`src/rtl/legv8_pkg.sv`:
```
// Shared LEGv8 control definitions: FSM states, opcode classes and encodings,
// and the control-word layout used by the multi-cycle control unit.
package legv8_pkg;

    typedef enum logic [3:0] {
        S_START, S_FETCH, S_DECODE, S_EXEC_R, S_EXEC_I, S_WB_ALU, S_MEM_ADDR,
        S_MEM_RD, S_WB_MEM, S_MEM_WR, S_BR, S_CBZ, S_ILLEGAL
    } state_e;

    typedef enum logic [2:0] {
        C_R, C_I, C_D_LD, C_D_ST, C_B, C_CBZ, C_BAD
    } op_class_e;

    localparam logic [10:0] OP_ADD    = 11'b10001011000;
    localparam logic [10:0] OP_SUB    = 11'b11001011000;
    localparam logic [10:0] OP_AND    = 11'b10001010000;
    localparam logic [10:0] OP_ORR    = 11'b10101010000;
    localparam logic [10:0] OP_ADDI   = 11'b10010001000;
    localparam logic [10:0] OP_SUBI   = 11'b11010001000;
    localparam logic [10:0] OP_LDUR   = 11'b11111000010;
    localparam logic [10:0] OP_STUR   = 11'b11111000000;
    localparam logic [10:0] OP_B      = 11'b00010100000;
    localparam logic [10:0] OP_CBZ    = 11'b10110100000;
    localparam logic [10:0] MASK_FULL = 11'b11111111111;
    localparam logic [10:0] MASK_I    = 11'b11111111110;
    localparam logic [10:0] MASK_B    = 11'b11111100000;
    localparam logic [10:0] MASK_CBZ  = 11'b11111111000;

    localparam logic [3:0] ALU_ADD  = 4'b0010;
    localparam logic [3:0] ALU_SUB  = 4'b0110;
    localparam logic [3:0] ALU_AND  = 4'b0000;
    localparam logic [3:0] ALU_ORR  = 4'b0001;
    localparam logic [3:0] ALU_PASS = 4'b0111;

    localparam logic [1:0] SIGN_I   = 2'b00;
    localparam logic [1:0] SIGN_D   = 2'b01;
    localparam logic [1:0] SIGN_B   = 2'b10;
    localparam logic [1:0] SIGN_CBZ = 2'b11;

    localparam logic [1:0] SRCB_REG  = 2'b00;
    localparam logic [1:0] SRCB_FOUR = 2'b01;
    localparam logic [1:0] SRCB_IMM  = 2'b10;

    typedef struct packed {
        logic       pcwrite;
        logic       pcwritecond;
        logic       memread;
        logic       memwrite;
        logic       iord;
        logic       regwrite;
        logic       memtoreg;
        logic       reg2loc;
        logic       alusrca;
        logic [1:0] alusrcb;
        logic       pcsource;
        logic [3:0] aluctrl;
        logic [1:0] signop;
        logic       done;
        logic       illegal;
    } ctrl_t;

    function automatic logic op_match(input logic [10:0] op,
                                      input logic [10:0] val,
                                      input logic [10:0] mask);
        return ((op & mask) == (val & mask));
    endfunction

endpackage

```
`src/rtl/multicycle_control_opcode_class.sv`:
```
// Combinational opcode classifier: maps IR[31:21] to an instruction class and
// the ALU function used by the R- and I-type execute states.
module opcode_class
    import legv8_pkg::*;
(
    input  logic [10:0] opcode,
    output op_class_e   op_class,
    output logic [3:0]  alu_fn
);

    // Classify opcode and select ALU function
    always_comb begin
        op_class = C_BAD;
        alu_fn   = ALU_ADD;
        if (op_match(opcode, OP_ADD, MASK_FULL)) begin
            op_class = C_R;
            alu_fn   = ALU_ADD;
        end else if (op_match(opcode, OP_SUB, MASK_FULL)) begin
            op_class = C_R;
            alu_fn   = ALU_SUB;
        end else if (op_match(opcode, OP_AND, MASK_FULL)) begin
            op_class = C_R;
            alu_fn   = ALU_AND;
        end else if (op_match(opcode, OP_ORR, MASK_FULL)) begin
            op_class = C_R;
            alu_fn   = ALU_ORR;
        end else if (op_match(opcode, OP_ADDI, MASK_I)) begin
            op_class = C_I;
            alu_fn   = ALU_ADD;
        end else if (op_match(opcode, OP_SUBI, MASK_I)) begin
            op_class = C_I;
            alu_fn   = ALU_SUB;
        end else if (op_match(opcode, OP_LDUR, MASK_FULL)) begin
            op_class = C_D_LD;
        end else if (op_match(opcode, OP_STUR, MASK_FULL)) begin
            op_class = C_D_ST;
        end else if (op_match(opcode, OP_B, MASK_B)) begin
            op_class = C_B;
        end else if (op_match(opcode, OP_CBZ, MASK_CBZ)) begin
            op_class = C_CBZ;
        end else begin
            op_class = C_BAD;
        end
    end

endmodule

```
`src/rtl/multicycle_control.sv`:
```
// Multi-cycle LEGv8 control FSM. State-decoded controls are registered; only
// the memory-handshake strobes and decode-cycle selects look at live inputs.
module multicycle_control
    import legv8_pkg::*;
(
    input  logic        CLK,
    input  logic        Reset_L,
    input  logic [10:0] Opcode,
    input  logic        Zero,
    input  logic        MemReady,
    output logic        PCWrite,
    output logic        PCWriteCond,
    output logic        IRWrite,
    output logic        MemRead,
    output logic        MemWrite,
    output logic        IorD,
    output logic        RegWrite,
    output logic        MemtoReg,
    output logic        Reg2Loc,
    output logic        ALUSrcA,
    output logic [1:0]  ALUSrcB,
    output logic        PCSource,
    output logic [3:0]  ALUCtrl,
    output logic [1:0]  SignOp,
    output logic        Done,
    output logic        Illegal
);

    state_e    state_r;
    state_e    next_s;
    ctrl_t     ctrl_r;
    logic      arm_r;
    op_class_e cls_s;
    logic [3:0] alu_fn_s;
    logic      fetch_s;
    logic      decode_s;
    logic      memwr_s;
    logic      unused_s;

    opcode_class u_class (
        .opcode   (Opcode),
        .op_class (cls_s),
        .alu_fn   (alu_fn_s)
    );

    // Zero is consumed by the datapath together with PCWriteCond
    assign unused_s = Zero;

    function automatic ctrl_t state_ctrl(input state_e s, input logic [3:0] fn);
        ctrl_t c;
        c = '0;
        c.aluctrl = ALU_ADD;
        case (s)
            S_START:    c = '0;
            S_FETCH:    begin c.memread = 1'b1; c.alusrcb = SRCB_FOUR; end
            S_DECODE:   c.alusrcb = SRCB_IMM;
            S_EXEC_R:   begin c.alusrca = 1'b1; c.alusrcb = SRCB_REG; c.aluctrl = fn; end
            S_EXEC_I:   begin c.alusrca = 1'b1; c.alusrcb = SRCB_IMM; c.aluctrl = fn; end
            S_WB_ALU:   begin c.regwrite = 1'b1; c.done = 1'b1; end
            S_MEM_ADDR: begin c.alusrca = 1'b1; c.alusrcb = SRCB_IMM; c.signop = SIGN_D; end
            S_MEM_RD:   begin c.memread = 1'b1; c.iord = 1'b1; end
            S_WB_MEM:   begin c.regwrite = 1'b1; c.memtoreg = 1'b1; c.done = 1'b1; end
            S_MEM_WR:   begin c.memwrite = 1'b1; c.iord = 1'b1; c.reg2loc = 1'b1; end
            S_BR:       begin c.pcwrite = 1'b1; c.pcsource = 1'b1; c.done = 1'b1; end
            S_CBZ: begin
                c.alusrca     = 1'b1;
                c.alusrcb     = SRCB_REG;
                c.reg2loc     = 1'b1;
                c.aluctrl     = ALU_PASS;
                c.pcwritecond = 1'b1;
                c.pcsource    = 1'b1;
                c.done        = 1'b1;
            end
            S_ILLEGAL:  begin c = '0; c.illegal = 1'b1; end
            default:    c = '0;
        endcase
        return c;
    endfunction

    // Next-state selection
    always_comb begin
        next_s = state_r;
        case (state_r)
            S_START:    if (arm_r) next_s = S_FETCH; else next_s = S_START;
            S_FETCH:    if (MemReady) next_s = S_DECODE; else next_s = S_FETCH;
            S_DECODE: begin
                case (cls_s)
                    C_R:            next_s = S_EXEC_R;
                    C_I:            next_s = S_EXEC_I;
                    C_D_LD, C_D_ST: next_s = S_MEM_ADDR;
                    C_B:            next_s = S_BR;
                    C_CBZ:          next_s = S_CBZ;
                    default:        next_s = S_ILLEGAL;
                endcase
            end
            S_EXEC_R, S_EXEC_I: next_s = S_WB_ALU;
            S_MEM_ADDR: if (cls_s == C_D_ST) next_s = S_MEM_WR; else next_s = S_MEM_RD;
            S_MEM_RD:   if (MemReady) next_s = S_WB_MEM; else next_s = S_MEM_RD;
            S_MEM_WR:   if (MemReady) next_s = S_FETCH; else next_s = S_MEM_WR;
            S_WB_ALU, S_WB_MEM, S_BR, S_CBZ: next_s = S_FETCH;
            S_ILLEGAL:  next_s = S_ILLEGAL;
            default:    next_s = S_START;
        endcase
    end

    // State and registered control word; arm_r holds START for one full cycle after reset release
    always_ff @(posedge CLK or negedge Reset_L) begin
        if (!Reset_L) begin
            state_r <= S_START;
            ctrl_r  <= '0;
            arm_r   <= 1'b0;
        end else begin
            state_r <= next_s;
            ctrl_r  <= state_ctrl(next_s, alu_fn_s);
            arm_r   <= 1'b1;
        end
    end

    assign fetch_s  = (state_r == S_FETCH);
    assign decode_s = (state_r == S_DECODE);
    assign memwr_s  = (state_r == S_MEM_WR);

    // The opcode is only valid once DECODE is entered, so its selects are live
    assign IRWrite     = fetch_s & MemReady;
    assign PCWrite     = ctrl_r.pcwrite | (fetch_s & MemReady);
    assign Done        = ctrl_r.done | (memwr_s & MemReady);
    assign Reg2Loc     = ctrl_r.reg2loc | (decode_s & ((cls_s == C_D_ST) | (cls_s == C_CBZ)));
    assign SignOp      = decode_s ? ((cls_s == C_B) ? SIGN_B : SIGN_CBZ) : ctrl_r.signop;
    assign PCWriteCond = ctrl_r.pcwritecond;
    assign MemRead     = ctrl_r.memread;
    assign MemWrite    = ctrl_r.memwrite;
    assign IorD        = ctrl_r.iord;
    assign RegWrite    = ctrl_r.regwrite;
    assign MemtoReg    = ctrl_r.memtoreg;
    assign ALUSrcA     = ctrl_r.alusrca;
    assign ALUSrcB     = ctrl_r.alusrcb;
    assign PCSource    = ctrl_r.pcsource;
    assign ALUCtrl     = ctrl_r.aluctrl;
    assign Illegal     = ctrl_r.illegal;

endmodule
```
`config.mk`:
```
export PLATFORM = asap7
export DESIGN_NAME = multicycle_control
export DESIGN_NICKNAME = d
export VERILOG_FILES = /design/src/rtl/legv8_pkg.sv /design/src/rtl/multicycle_control_opcode_class.sv /design/src/rtl/multicycle_control.sv
export SDC_FILE = /design/constraint.sdc
export NUM_CORES = 1
export LEC_CHECK = 0
export BUFFER_PORTS_ARGS = -buffer_cell BUFx2_ASAP7_75t_R
export CAP_MARGIN = 40
export CORE_UTILIZATION = 55
export CORNER = TC
export DETAILED_ROUTE_END_ITERATION = 8
export PLACE_DENSITY = 0.93
export SLEW_MARGIN = 25
export SYNTH_ARGS = -nofsm -noshare
export SYNTH_HDL_FRONTEND = slang
export SYNTH_HIERARCHICAL = 1
export SYNTH_MINIMUM_KEEP_SIZE = 0
export SYNTH_SLANG_ARGS = --single-unit
```
`constraint.sdc`:
```
# times in ps, capacitances in fF
create_clock -name CLK -period 495 [get_ports CLK]
set_clock_uncertainty 10 [all_clocks]
set_input_delay 99 -clock CLK [delete_from_list [all_inputs] [get_ports CLK]]
set_output_delay 99 -clock CLK [all_outputs]
set_load 2 [all_outputs]
```
Word level (Yosys, flattened, before mapping)
Index checks and enable logic that the tools add are counted.
{ "totals": {"regBits": 25, "latch_bits": 0, "ramBits": 0, "mem_bits_ro": 0, "elab_cells": 118, "mem_count": 0} }
{ "op_classes": {"addsub": 0, "n_mul": 0, "div_mod_pow": 0, "n_lt_le_gt_ge": 0, "n_eq_ne": 39, "n_shift": 0, "muxes": 40, "n_bitwise": 7, "reduce_logical": 15} }
{ "ops": {"columns": ["operator", "count"], "rows": [
  ["11-bit == test (second input constant)", 6],
  ["4-bit == test (second input constant)", 10],
  ["4-bit case mux with 9 select lines", 1],
  ["4-bit by 3-bit == test with 1-bit output (second input constant)", 8],
  ["4-bit two-way mux", 8],
  ["3-bit two-way mux", 10],
  ["10-bit == test (second input constant)", 2],
  ["4-bit case mux with 5 select lines", 1],
  ["4-bit by 2-bit == test with 1-bit output (second input constant)", 4],
  ["2-bit OR reduction", 8],
  ["1-bit two-way mux", 15],
  ["4-bit case mux with 3 select lines", 1],
  ["4-bit OR reduction", 3],
  ["4-bit by 1-bit == test with 1-bit output (second input constant)", 2],
  ["8-bit == test (second input constant)", 1],
  ["8-bit OR reduction", 1],
  ["3-bit by 2-bit == test with 1-bit output (second input constant)", 2],
  ["3-bit == test (second input constant)", 2],
  ["6-bit by 3-bit == test with 1-bit output (second input constant)", 1],
  ["2-bit two-way mux", 3],
  ["4-bit zero test", 1],
  ["1-bit OR", 4],
  ["2-bit case mux with 2 select lines", 1],
  ["1-bit AND", 3],
  ["3 further kinds", 3]
]} }

Logic depth before layout (Yosys ltp)
Gate-level depths: netlist of run 1.
{ "logic_depth": {"ltp_word": 18, "mapped_depth": 15, "ltp_nobuf": 12} }

Cells and area by module
The synthesis of run 1 kept the hierarchy.
{ "modules_own_cells": {"columns": ["module", "n_inst", "cells_per_inst", "area_per_inst_um2", "seq_area_each_um2"], "rows": [
  ["multicycle_control", 1, 136, 18.764, 9.098],
  ["opcode_class", 1, 41, 3.455, 0.000]
]} }

Worst setup path before layout of run 1
Ideal clock, no wire load.
{ "synth_path": {"path_type": "input port to flip-flop", "startpoint": "input Opcode[1]", "endpoint": "register ctrl_r, in the netlist ALUCtrl[1]", "setup_time_ps": 18.8, "t_arrival_ps": 427.1, "required_time_ps": 466.2, "setup_slack_ps": 39.1, "stages": 12, "path_cell_list": "OR2x2 OR3x1 OA33x2 OA21x2 BUFx2 OR3x1 OA211x2 OR3x1 BUFx6f OR3x1 AOI21x1 AO21x2"} }
{ "synth_between": {"elab_chain_len": 16, "word_cells_on_any_way": 45, "cone_classes": "eq/ne (24); mux (17); reduce/logical (4)"} }
{ "synth_lines": {"columns": ["item", "line_no", "rtl"], "rows": [
  ["from (decl)", "multicycle_control.sv:8", "input logic [10:0] Opcode,"],
  ["11-bit == test", "legv8_pkg.sv:65", "return ((op & mask) == (val & mask));"],
  ["3-bit two-way mux", "multicycle_control_opcode_class.sv:35", "end else if (op_match(opcode, OP_STUR, MASK_FULL)) begin"],
  ["3-bit two-way mux", "multicycle_control_opcode_class.sv:33", "end else if (op_match(opcode, OP_LDUR, MASK_FULL)) begin"],
  ["3-bit two-way mux", "multicycle_control_opcode_class.sv:30", "end else if (op_match(opcode, OP_SUBI, MASK_I)) begin"],
  ["3-bit two-way mux", "multicycle_control_opcode_class.sv:27", "end else if (op_match(opcode, OP_ADDI, MASK_I)) begin"],
  ["3-bit two-way mux", "multicycle_control_opcode_class.sv:24", "end else if (op_match(opcode, OP_ORR, MASK_FULL)) begin"],
  ["3-bit two-way mux", "multicycle_control_opcode_class.sv:21", "end else if (op_match(opcode, OP_AND, MASK_FULL)) begin"],
  ["3-bit two-way mux", "multicycle_control_opcode_class.sv:18", "end else if (op_match(opcode, OP_SUB, MASK_FULL)) begin"],
  ["[1 not listed]", null, null],
  ["net cls_s[2]", "multicycle_control.sv:33", "op_class_e cls_s;"],
  ["3-bit by 2-bit == test with 1-bit output (on tied branches)", "multicycle_control.sv:87, multicycle_control.sv:97", null],
  ["2-bit OR reduction", "multicycle_control.sv:87", "case (cls_s)"],
  ["4-bit case mux with 5 select lines", "multicycle_control.sv:87", null],
  ["4-bit case mux with 9 select lines *", "multicycle_control.sv:83", "case (state_r)"],
  ["net next_s[1]", "multicycle_control.sv:30", "state_e next_s;"],
  ["4-bit == test (tied with other cells)", "multicycle_control.sv:53", "case (s)"],
  ["8-bit OR reduction (no line) or 2-bit OR reduction (tied branches)", null, null],
  ["4-bit case mux with 3 select lines *", "multicycle_control.sv:53", null],
  ["to (signal assigned)", "multicycle_control.sv:114", "ctrl_r <= state_ctrl(next_s, alu_fn_s);"],
  ["to (decl)", "multicycle_control.sv:31", "ctrl_t ctrl_r;"]
]} }
Mark *: on every way through the listed nets, which the timed path passes. The rest lies on a longest branch.

Worst setup path in the final report of run 1
{ "layout_path": {"startpoint": "input Opcode[10]", "endpoint": "output Reg2Loc"} }
{ "layout_between": {"word_cells_on_any_way": 25, "cone_classes": "eq/ne (12); mux (10); bitwise (3)"} }
{ "layout_lines": {"columns": ["item", "line_no", "rtl"], "rows": [
  ["11-bit == test", "legv8_pkg.sv:65", null],
  ["3-bit two-way mux", "multicycle_control_opcode_class.sv:35", null],
  ["3-bit two-way mux", "multicycle_control_opcode_class.sv:33", null],
  ["3-bit two-way mux", "multicycle_control_opcode_class.sv:30", null],
  ["3-bit two-way mux", "multicycle_control_opcode_class.sv:27", null],
  ["3-bit two-way mux", "multicycle_control_opcode_class.sv:24", null],
  ["3-bit two-way mux", "multicycle_control_opcode_class.sv:21", null],
  ["3-bit two-way mux", "multicycle_control_opcode_class.sv:18", null],
  ["3-bit two-way mux *", "multicycle_control_opcode_class.sv:15", "if (op_match(opcode, OP_ADD, MASK_FULL)) begin"],
  ["net cls_s[2]", "multicycle_control.sv:33", null],
  ["3-bit by 2-bit == test with 1-bit output or 3-bit == test (tied branches)", "multicycle_control.sv:127", "assign Reg2Loc = ctrl_r.reg2loc | (decode_s & ((cls_s == C_D_ST) | (cls_s == C_CBZ)));"],
  ["1-bit OR *", "multicycle_control.sv:127", null],
  ["1-bit AND *", "multicycle_control.sv:127", null],
  ["1-bit OR *", "multicycle_control.sv:127", null],
  ["to (decl)", "multicycle_control.sv:19", "output logic Reg2Loc,"]
]} }
Marked as above.

==> results of run 1 <==
==> final cells by class <==
class	instances	area, um^2	area share
sequential	24	9.10	0.348
inverter	41	2.01	0.0769
tap	46	1.34	0.0513
multi-input combinational	94	9.52	0.364
tie	26	1.14	0.0435
clock buffer	4	0.394	0.0151
timing repair buffer	36	2.65	0.101
==> Yosys cell counts (all sizes together) <==
library cell	number	area, um^2
INV	41	2.01
DFFASRHQN	24	9.10
BUF	16	1.50
AND3	14	1.25
OR3	12	1.06
AO21	11	0.977
AND4	9	0.948
NAND2	6	0.583
NOR2	6	0.583
OR4	6	0.642
AND2	5	0.437
AOI21	5	0.583
OA211	5	0.583
OA21	3	0.306
OR2	3	0.262
AND5	2	0.233
AO221	1	0.146
AO32	1	0.117
AOI211	1	0.175
NOR3	1	0.160
OA33	1	0.146
TIEHI	1	0.0437
TIELO	1	0.0437
XNOR2	1	0.160
XOR2	1	0.160
==> worst max-delay path, stage by stage <==
cell and delay (ps):
BUFx2 23, INVx1 17, OR4x1 39, OA33x2 42, OA21x2 28, XNOR2x2 30
OR3x1 31, NAND2x1 11, BUFx2 23
==> routing by layer <==
metal  share of wire  vias up  GRT usage
M7                 0        -          0
M6                 0        0          0
M5             0.037        0     0.0267
M4              0.14       15     0.0218
M3              0.49      120      0.131
M2              0.32      798      0.142
M1                 -      645          -
==> final timing paths <==
kind	startpoint	slack, ps	to	cells after the start
max in group asynchronous	Reset_L	401	ALUCtrl[2]	1
min in group CLK	MemReady	59	MemtoReg	2
hold / removal	Reset_L	46	ctrl_r[12]	1
setup / recovery	Opcode[10]	42	Reg2Loc	9
hold reg to reg	state_r[3]	87	MemtoReg	1
setup reg to reg	state_r[2]	147	ALUCtrl[1]	7
==> flip-flops by register name (all words and copies together) (netlist names), 2 cells and up <==
register / count
ctrl_r: 4
ALUCtrl: 4
state_r: 4
ALUSrcB: 2
==> kinds of logic (layout without fill, tap and decap cells) <==
kind of cell | count (synthesis) | in the layout
buffers and inverters | 57 | 81
AOI/OAI and AO/OA | 28 | 28
DFF | 24 | 24
other | 2 | 26
xor gates and xnor gates | 2 | 2
and+or+nand+nor | 64 | 64
==> per-stage QoR <==
stage,worst slack (ps),utilization,power (mW)
global placement,12.4,0.657,0.197
finish,41.9,0.667,0.226
global route,35.0,0.667,0.235
CTS,42.7,0.667,0.226
floorplan,39.1,-,0.185
detailed placement,8.57,0.657,0.198
==> placed cells by master, fill, tap and decap left out, types with 4 or more instances in the layout <==
master,count
BUFx2,37
INVx1,35
TIEHIx1,25
DFFASRHQNx1,24
AND3x1,12
OR3x1,11
AO21x1,10
AND4x1,7
OA211x2,5
AND2x2,5
NOR2x1,5
NAND2x1,5
AOI21x1,5
OR4x1,4
==> report_power, final <==
| part | internal [mW] | switching [mW] |
|---|---|---|
| clock | 0.0131 | 0.0166 |
| combinational | 0.0545 | 0.0629 |
| sequential | 0.0646 | 0.0142 |
| total | 0.132 | 0.0936 |
==> flow_summary_export.csv, run 1 <==
group,metric,value,unit
timing,fmax,2210,MHz
setup_path,endpoint_kind,"output pin",
die,die_h,8.36,um
power_and_ir_drop,total_leakage_power,19.2,nW
clock_tree,post_cts_resize_count,0,
setup_path,worstSetupPathType,"input pin to output pin",
synthesis,synth_comb_area_leader,"simple AND/OR/NAND/NOR gates",
layout,nFillCells,222,
synthesis,synth_compound_area_frac,0.136,
synthesis,synthSimpleGateAreaFrac,0.278,
power_and_ir_drop,irDropWorstVdd,2450,uV
setup_path,path_max_fanout,7,
synthesis,ys_types,37,
clock_tree,holdBufCountCts,0,
power_and_ir_drop,power_density,8630,nW/um^2
place,hpwl,286,um
grt,grt_max_degree,25,
grt,grt_pass1_wl,592,um
setup_path,worstPathRequired,386,ps
detailed_routing,wirelength,351,um
clock_tree,tritoncts,"built",
clock_tree,cts.root.buffer_cell,"BUFx2",
grt,overflow,0,
detailed_routing,route.detailed.drc,0,
clock_tree,path_clk_slew,39,ps
timing,finalHoldWorstSlack,46.2,ps
die,die_x,8.36,um
clock_tree,cts_buffers,3,
synthesis,syn_area_per_cell,0.126,um^2
place,numPortBuffers,34,
setup_path,cp_data_arrival_time,344,ps
layout,instances_no_fill,271,
detailed_routing,vias,1578,
job,max_cap_violations,0,
timing,rsz0062_at_grt,"no",
detailed_routing,wl_m3,173,um
clock_tree,htree_levels,1,
timing,fin_tns_setup,0,ps
clock_tree,clock_latency,48,ps
synthesis,synth.cell_area,22.2,um^2
timing,timing.slew.headroom,0.687,
synthesis,yosys.area_share.xor_xnor,0.0144,
place,place_inst,267,
detailed_routing,final_antenna_net_count,0,
timing,tightestPinTransition,100,ps
layout,syn2layout_area_growth,17.7,%
grt,grt_pass1_vias,1444,
status,status,"complete, no violations",
layout,drive_above_1_share,0.333,
setup_path,cp-start-kind,"input pin",
detailed_routing,drt-m2-wl,114,um
clock_tree,clk_path_buf_depth,2,
die,rows,23,
clock_tree,cts_sinks,24,
detailed_routing,routed_via_density,5.82,
clock_tree,postCtsSetupRepairBufs,0,
timing,slew_viol_final,0,
detailed_routing,m4WireLength,49,um
layout,layout.nets,241,
detailed_routing,drtPass1Iterations,2,
timing,hold_violations,0,
die,initial_core_util,0.566,
die,coreArea,39.2,um^2
die,die-area,69.8,um^2
grt,grt_use_total,0.0655,
timing,finalSetupViolCount,0,
synthesis,yosysSeqAreaShare,0.409,
synthesis,yosysWarnings,33,
layout,antenna_cells,0,
timing,min_period,453,ps
synthesis,synth_cells,177,
detailed_routing,drt_iter0_markers,26,
synthesis,synth_fa_ha_area_frac,0,
min_path,hold_path.class,"input pin to async pin",
die,io_pins,36,
place,placed_cell_area,25.8,um^2
layout,design_area,26.2,um^2
place,place_congestion,0.477,
synthesis,ys_ff_latch,24,
timing,fin_crit_sh,0.915,
detailed_routing,wl_per_cell,1.30,um
(Power assumes the default switching activity.)
==> run 2: changes to the inputs <==
--- a/config.mk
+++ b/config.mk
@@ -7,7 +7,10 @@
 export LEC_CHECK = 0
 export BUFFER_PORTS_ARGS = -buffer_cell BUFx2_ASAP7_75t_R
 export CAP_MARGIN = 40
-export CORE_UTILIZATION = 55
+export CELL_PAD_IN_SITES_DETAIL_PLACEMENT = 0
+export CELL_PAD_IN_SITES_GLOBAL_PLACEMENT = 2
+export CORE_ASPECT_RATIO = 1.5
+export CORE_UTILIZATION = 35
 export CORNER = TC
 export DETAILED_ROUTE_END_ITERATION = 8
 export PLACE_DENSITY = 0.93
==> run 2 against run 1 <==
Clock power decreased by 16%. Sequential power is essentially flat. Final cell count increased by 10%. Largest cell class unchanged. Highest routed layer unchanged. Core utilization shrank 22 points. Routed wire length is 13% higher. Register-to-register slack got worse by 19 ps. Non-clock buffer count is 3 higher.
==> flow_summary_export.csv, run 2 (synthesis gave the netlist of run 1 again) <==
group,metric,value,unit
place,place_congestion,0.525,
die,coreArea,60.7,um^2
detailed_routing,drtPass1Iterations,2,
timing,slew_viol_final,0,
clock_tree,postCtsSetupRepairBufs,0,
power_and_ir_drop,power_density,8170,nW/um^2
grt,overflow,0,
timing,timing.slew.headroom,0.683,
clock_tree,post_cts_resize_count,0,
timing,fmax,2210,MHz
clock_tree,cts_buffers,3,
grt,grt_max_degree,25,
clock_tree,holdBufCountCts,0,
layout,final_common_cell,"BUFx2",
setup_path,cp-start-kind,"input pin",
power_and_ir_drop,total_leakage_power,19.5,nW
detailed_routing,route.detailed.drc,0,
layout,final_cell_mix,"37 x BUFx2, 35 x INVx1, 25 x TIEHIx1",
layout,layout.nets,244,
clock_tree,clk_path_buf_depth,2,
die,die-area,100,um^2
die,io_pins,36,
setup_path,crit_start,"Opcode[1]",
place,numPortBuffers,34,
timing,tightestPinTransition,101,ps
timing,fin_crit_sh,0.913,
job,max_cap_violations,0,
die,die_x,8.51,um
layout,multi_input_area,9.52,um^2
clock_tree,cts_sinks,24,
detailed_routing,final_antenna_net_count,0,
timing,min_period,452,ps
detailed_routing,wirelength,396,um
die,rows,35,
timing,rsz0062_at_grt,"no",
timing,finalSetupViolCount,0,
clock_tree,clock_latency,50,ps
die,initial_core_util,0.366,
setup_path,worstPathRequired,386,ps
layout,syn2layout_area_growth,21.6,%
setup_path,worstSetupPathType,"input pin to output pin",
place,hpwl,334,um
detailed_routing,routed_via_density,5.32,
place,placed_cell_area,26.7,um^2
clock_tree,path_clk_slew,44,ps
layout,nFillCells,346,
setup_path,path_max_fanout,7,
clock_tree,htree_levels,1,
layout,register_area,9.10,um^2
detailed_routing,vias,1586,
setup_path,cp_data_arrival_time,343,ps
power_and_ir_drop,irDropWorstVdd,1580,uV
layout,design_area,27.0,um^2
detailed_routing,drt_iter0_markers,17,
clock_tree,tritoncts,"built",
min_path,hold_path.class,"input pin to async pin",
detailed_routing,wl_per_cell,1.33,um
grt,grt_use_total,0.0518,
status,status,"complete, no violations",
timing,fin_tns_setup,0,ps
timing,hold_violations,0,
die,die_h,11.8,um
setup_path,endpoint_kind,"output pin",
clock_tree,cts.root.buffer_cell,"BUFx2",
layout,drive_above_1_share,0.342,
grt,grt_pass1_vias,1518,
grt,grt_pass1_wl,657,um
setup_path,rr_startpoint,"state_r[2]",
layout,antenna_cells,0,
==> run 2: power by group <==
part	internal (mW)	leakage (nW)	switching (mW)	total [mW]
Combinational	0.0534	15.5	0.0633	0.117
Sequential	0.0646	3.69	0.0143	0.0789
Clock	0.00717	0.281	0.0178	0.0250
==> run 2: metal layers <==
metal | track usage | vias up | wire length [um]
M6 | 0 | 0 | 0
M2 | 0.0952 | 851 | 124
M7 | 0 | - | 0
M5 | 0.0180 | 0 | 15
M4 | 0.0168 | 15 | 36
M1 | - | 651 | -
M3 | 0.120 | 69 | 219
==> run 2: worst max-delay path, stage by stage <==
cell,delay (ps)
BUFx2,18
OR2x2,26
OR3x1,33
OA33x2,39
OA21x2,29
XNOR2x2,30
OR3x1,31
NAND2x1,12
BUFx2,23
==> run 2: cell type report <==
class / instances / area share
clock inverters: 1 / 0.00270
inverters: 41 / 0.0745
flip-flops and latches: 24 / 0.337
well taps: 70 / 0.0756
tie cells: 26 / 0.0421
multi-input cells: 94 / 0.352
repair buffers: 39 / 0.108
clock buffers: 3 / 0.00809
==> run 2: worst paths after layout <==
path / cells past startpoint / slack (ps) / end
worst max-delay path: 9 / 43 / Reg2Loc
worst min-delay path: 1 / 44 / ALUSrcB[0]
worst max register to register: 8 / 128 / ALUCtrl[1]
worst min register to register: 1 / 88 / MemtoReg
max in group asynchronous: 1 / 403 / state_r[1]
min in group CLK: 2 / 57 / MemtoReg
==> run 2: stage by stage <==
stage	cells	utilization	hold slack, ps	power (mW)	worst slack, ps
5_1_grt	298	0.445	46.5	0.232	34.6
2_1_floorplan	201	-	67.8	0.185	39.1
6_report	298	0.445	43.9	0.221	43.3
3_5_place_dp	294	0.440	89.4	0.199	13.6
3_3_place_gp	294	0.440	93.2	0.198	14.3
4_1_cts	298	0.445	46.2	0.222	42.1
==> run 3: changes to the inputs <==
--- a/config.mk
+++ b/config.mk
@@ -9,7 +9,6 @@
 export CAP_MARGIN = 40
 export CELL_PAD_IN_SITES_DETAIL_PLACEMENT = 0
 export CELL_PAD_IN_SITES_GLOBAL_PLACEMENT = 2
-export CORE_ASPECT_RATIO = 1.5
 export CORE_UTILIZATION = 35
 export CORNER = TC
 export DETAILED_ROUTE_END_ITERATION = 8
==> run 3 against run 2 <==
Non-clock buffer count is 3 lower. Combinational power is essentially flat. Routed wire length decreased by 7.1%. Core utilization shrank 2.1 points. Worst hold slack better by 3.7 ps. First-iteration DRC count up 24%. Critical path type unchanged. Critical endpoint unchanged. Flip-flop and latch count stayed put. Die area decreased by 0.66%. Count of clock-buffer cells in the layout unchanged. Total power decreased by 1.1%. Largest cell class unchanged.
==> flow_summary_export.csv, run 3 (synthesis gave the netlist of run 1 again) <==
group,metric,value,unit
detailed_routing,wl_m3,172,um
grt,grt_pass1_vias,1460,
power_and_ir_drop,seqPwrFrac,0.361,
timing,hold_violations,0,
setup_path,cp-start-kind,"input pin",
detailed_routing,vias,1559,
setup_path,cp-endpoint,"Reg2Loc",
power_and_ir_drop,swShare,0.425,
place,hpwl,300,um
timing,min_period,453,ps
power_and_ir_drop,power_density,8290,nW/um^2
timing,fin_tns_setup,0,ps
die,die_h,9.97,um
detailed_routing,drt_iter0_markers,21,
layout,syn2layout_area_growth,18.5,%
place,dpl_worst_slack,9.82,ps
detailed_routing,m4WireLength,44,um
layout,layout.nets,241,
layout,final_common_cell,"BUFx2",
die,die_x,9.97,um
die,rows,29,
setup_path,ff2ff_path_depth,8,
power_and_ir_drop,power.share.combinational,0.539,
timing,fin_crit_sh,0.916,
timing,finalSetupViolCount,0,
job,max_cap_violations,0,
power_and_ir_drop,clockPowerShare,0.099,
clock_tree,postCtsSetupRepairBufs,0,
power_and_ir_drop,irDropWorstVdd,1660,uV
layout,design_area,26.3,um^2
place,place_inst,279,
layout,instances_no_fill,282,
die,io_pins,36,
timing,finalHoldWorstSlack,47.7,ps
detailed_routing,routed_via_density,5.53,
setup_path,endpoint_kind,"output pin",
place,placed_cell_area,26.1,um^2
layout,final_cell_mix,"37 x BUFx2, 35 x INVx1, 25 x TIEHIx1",
setup_path,rr_startpoint,"state_r[2]",
clock_tree,htree_levels,1,
power_and_ir_drop,p_int,0.126,mW
place,numPortBuffers,34,
clock_tree,cts_sinks,24,
clock_tree,tritoncts,"built",
die,die-area,99.3,um^2
setup_path,cp_data_arrival_time,344,ps
grt,grt_use_total,0.0471,
detailed_routing,drtPass1Iterations,2,
setup_path,worstPathRequired,386,ps
layout,final_util,0.424,
layout,drive_above_1_share,0.330,
grt,grt_pass1_wl,620,um
grt,overflow,0,
power_and_ir_drop,finalPower,0.218,mW
timing,setup_slack,41.8,ps
timing,timing.slew.headroom,0.683,
clock_tree,cts_buffers,3,
setup_path,crit_start,"Opcode[10]",
clock_tree,post_cts_resize_count,0,
detailed_routing,wl_per_cell,1.30,um
timing,slew_viol_final,0,
timing,rsz0062_at_grt,"no",
detailed_routing,drt-m2-wl,138,um
timing,fmax,2210,MHz
detailed_routing,route.detailed.drc,0,
clock_tree,clock_latency,47,ps
detailed_routing,final_antenna_net_count,0,
clock_tree,path_clk_slew,36,ps
layout,antenna_cells,0,
setup_path,crit-reg2reg-capture,"ALUCtrl[1]",
timing,tightestPinTransition,101,ps
die,coreArea,62.2,um^2
setup_path,reg2reg_slack,142,ps
min_path,hold_path.class,"input pin to async pin",
power_and_ir_drop,power_switching,0.0926,mW
power_and_ir_drop,total_leakage_power,18.9,nW
detailed_routing,wirelength,368,um
setup_path,worstSetupPathType,"input pin to output pin",
clock_tree,cts.root.buffer_cell,"BUFx2",
place,place_congestion,0.507,
status,status,"complete, no violations",
clock_tree,clk_path_buf_depth,2,
clock_tree,holdBufCountCts,0,
grt,grt_max_degree,25,
die,initial_core_util,0.357,
setup_path,path_max_fanout,7,
run 3: changes by cell type in the layout (fill, tap and decap cells not counted):
cell   delta
BUFx3     -3
INVx3     -1
run 3: layout make-up:
| cell class | instances | area, um^2 |
|---|---|---|
| Fill cell | 335 | 35.8 |
| Clock buffer | 3 | 0.219 |
| Inverter | 41 | 2.01 |
| Multi-Input combinational cell | 94 | 9.52 |
| Timing Repair Buffer | 36 | 2.65 |
| Tap cell | 58 | 1.69 |
| Sequential cell | 24 | 9.10 |
| Tie cell | 26 | 1.14 |
run 3: worst min-delay path by stage:
stage               slack [ps]          to  cells after the start
finish                      48       arm_r                      1
global route                47       arm_r                      1
CTS                         49       arm_r                      1
detailed placement          89    MemtoReg                      1
global placement            88    MemtoReg                      1
floorplan                   68  ALUCtrl[0]                      0
run 3: per-layer routing:
layer	global-route usage	vias up	share of wire
M3	0.0900	94	0.47
M2	0.101	807	0.38
M5	0.0193	0	0.035
M7	0	-	0
M1	-	644	-
M6	0	0	0
M4	0.0201	14	0.12
run 3: power by group through the flow:
stage | Clock, mW | Combinational (mW) | Sequential, mW
finish | 0.0217 | 0.118 | 0.0788
global route | 0.0239 | 0.125 | 0.0797
CTS | 0.0221 | 0.119 | 0.0788
detailed placement | 0 | 0.118 | 0.0804
global placement | 0 | 0.118 | 0.0806
floorplan | 0 | 0.112 | 0.0728
run 3: critical path: stages:
cell	delay, ps
BUFx2	23
INVx1	17
OR4x1	39
OA33x2	42
OA21x2	29
XNOR2x2	30
OR3x1	31
NAND2x1	11
BUFx2	23
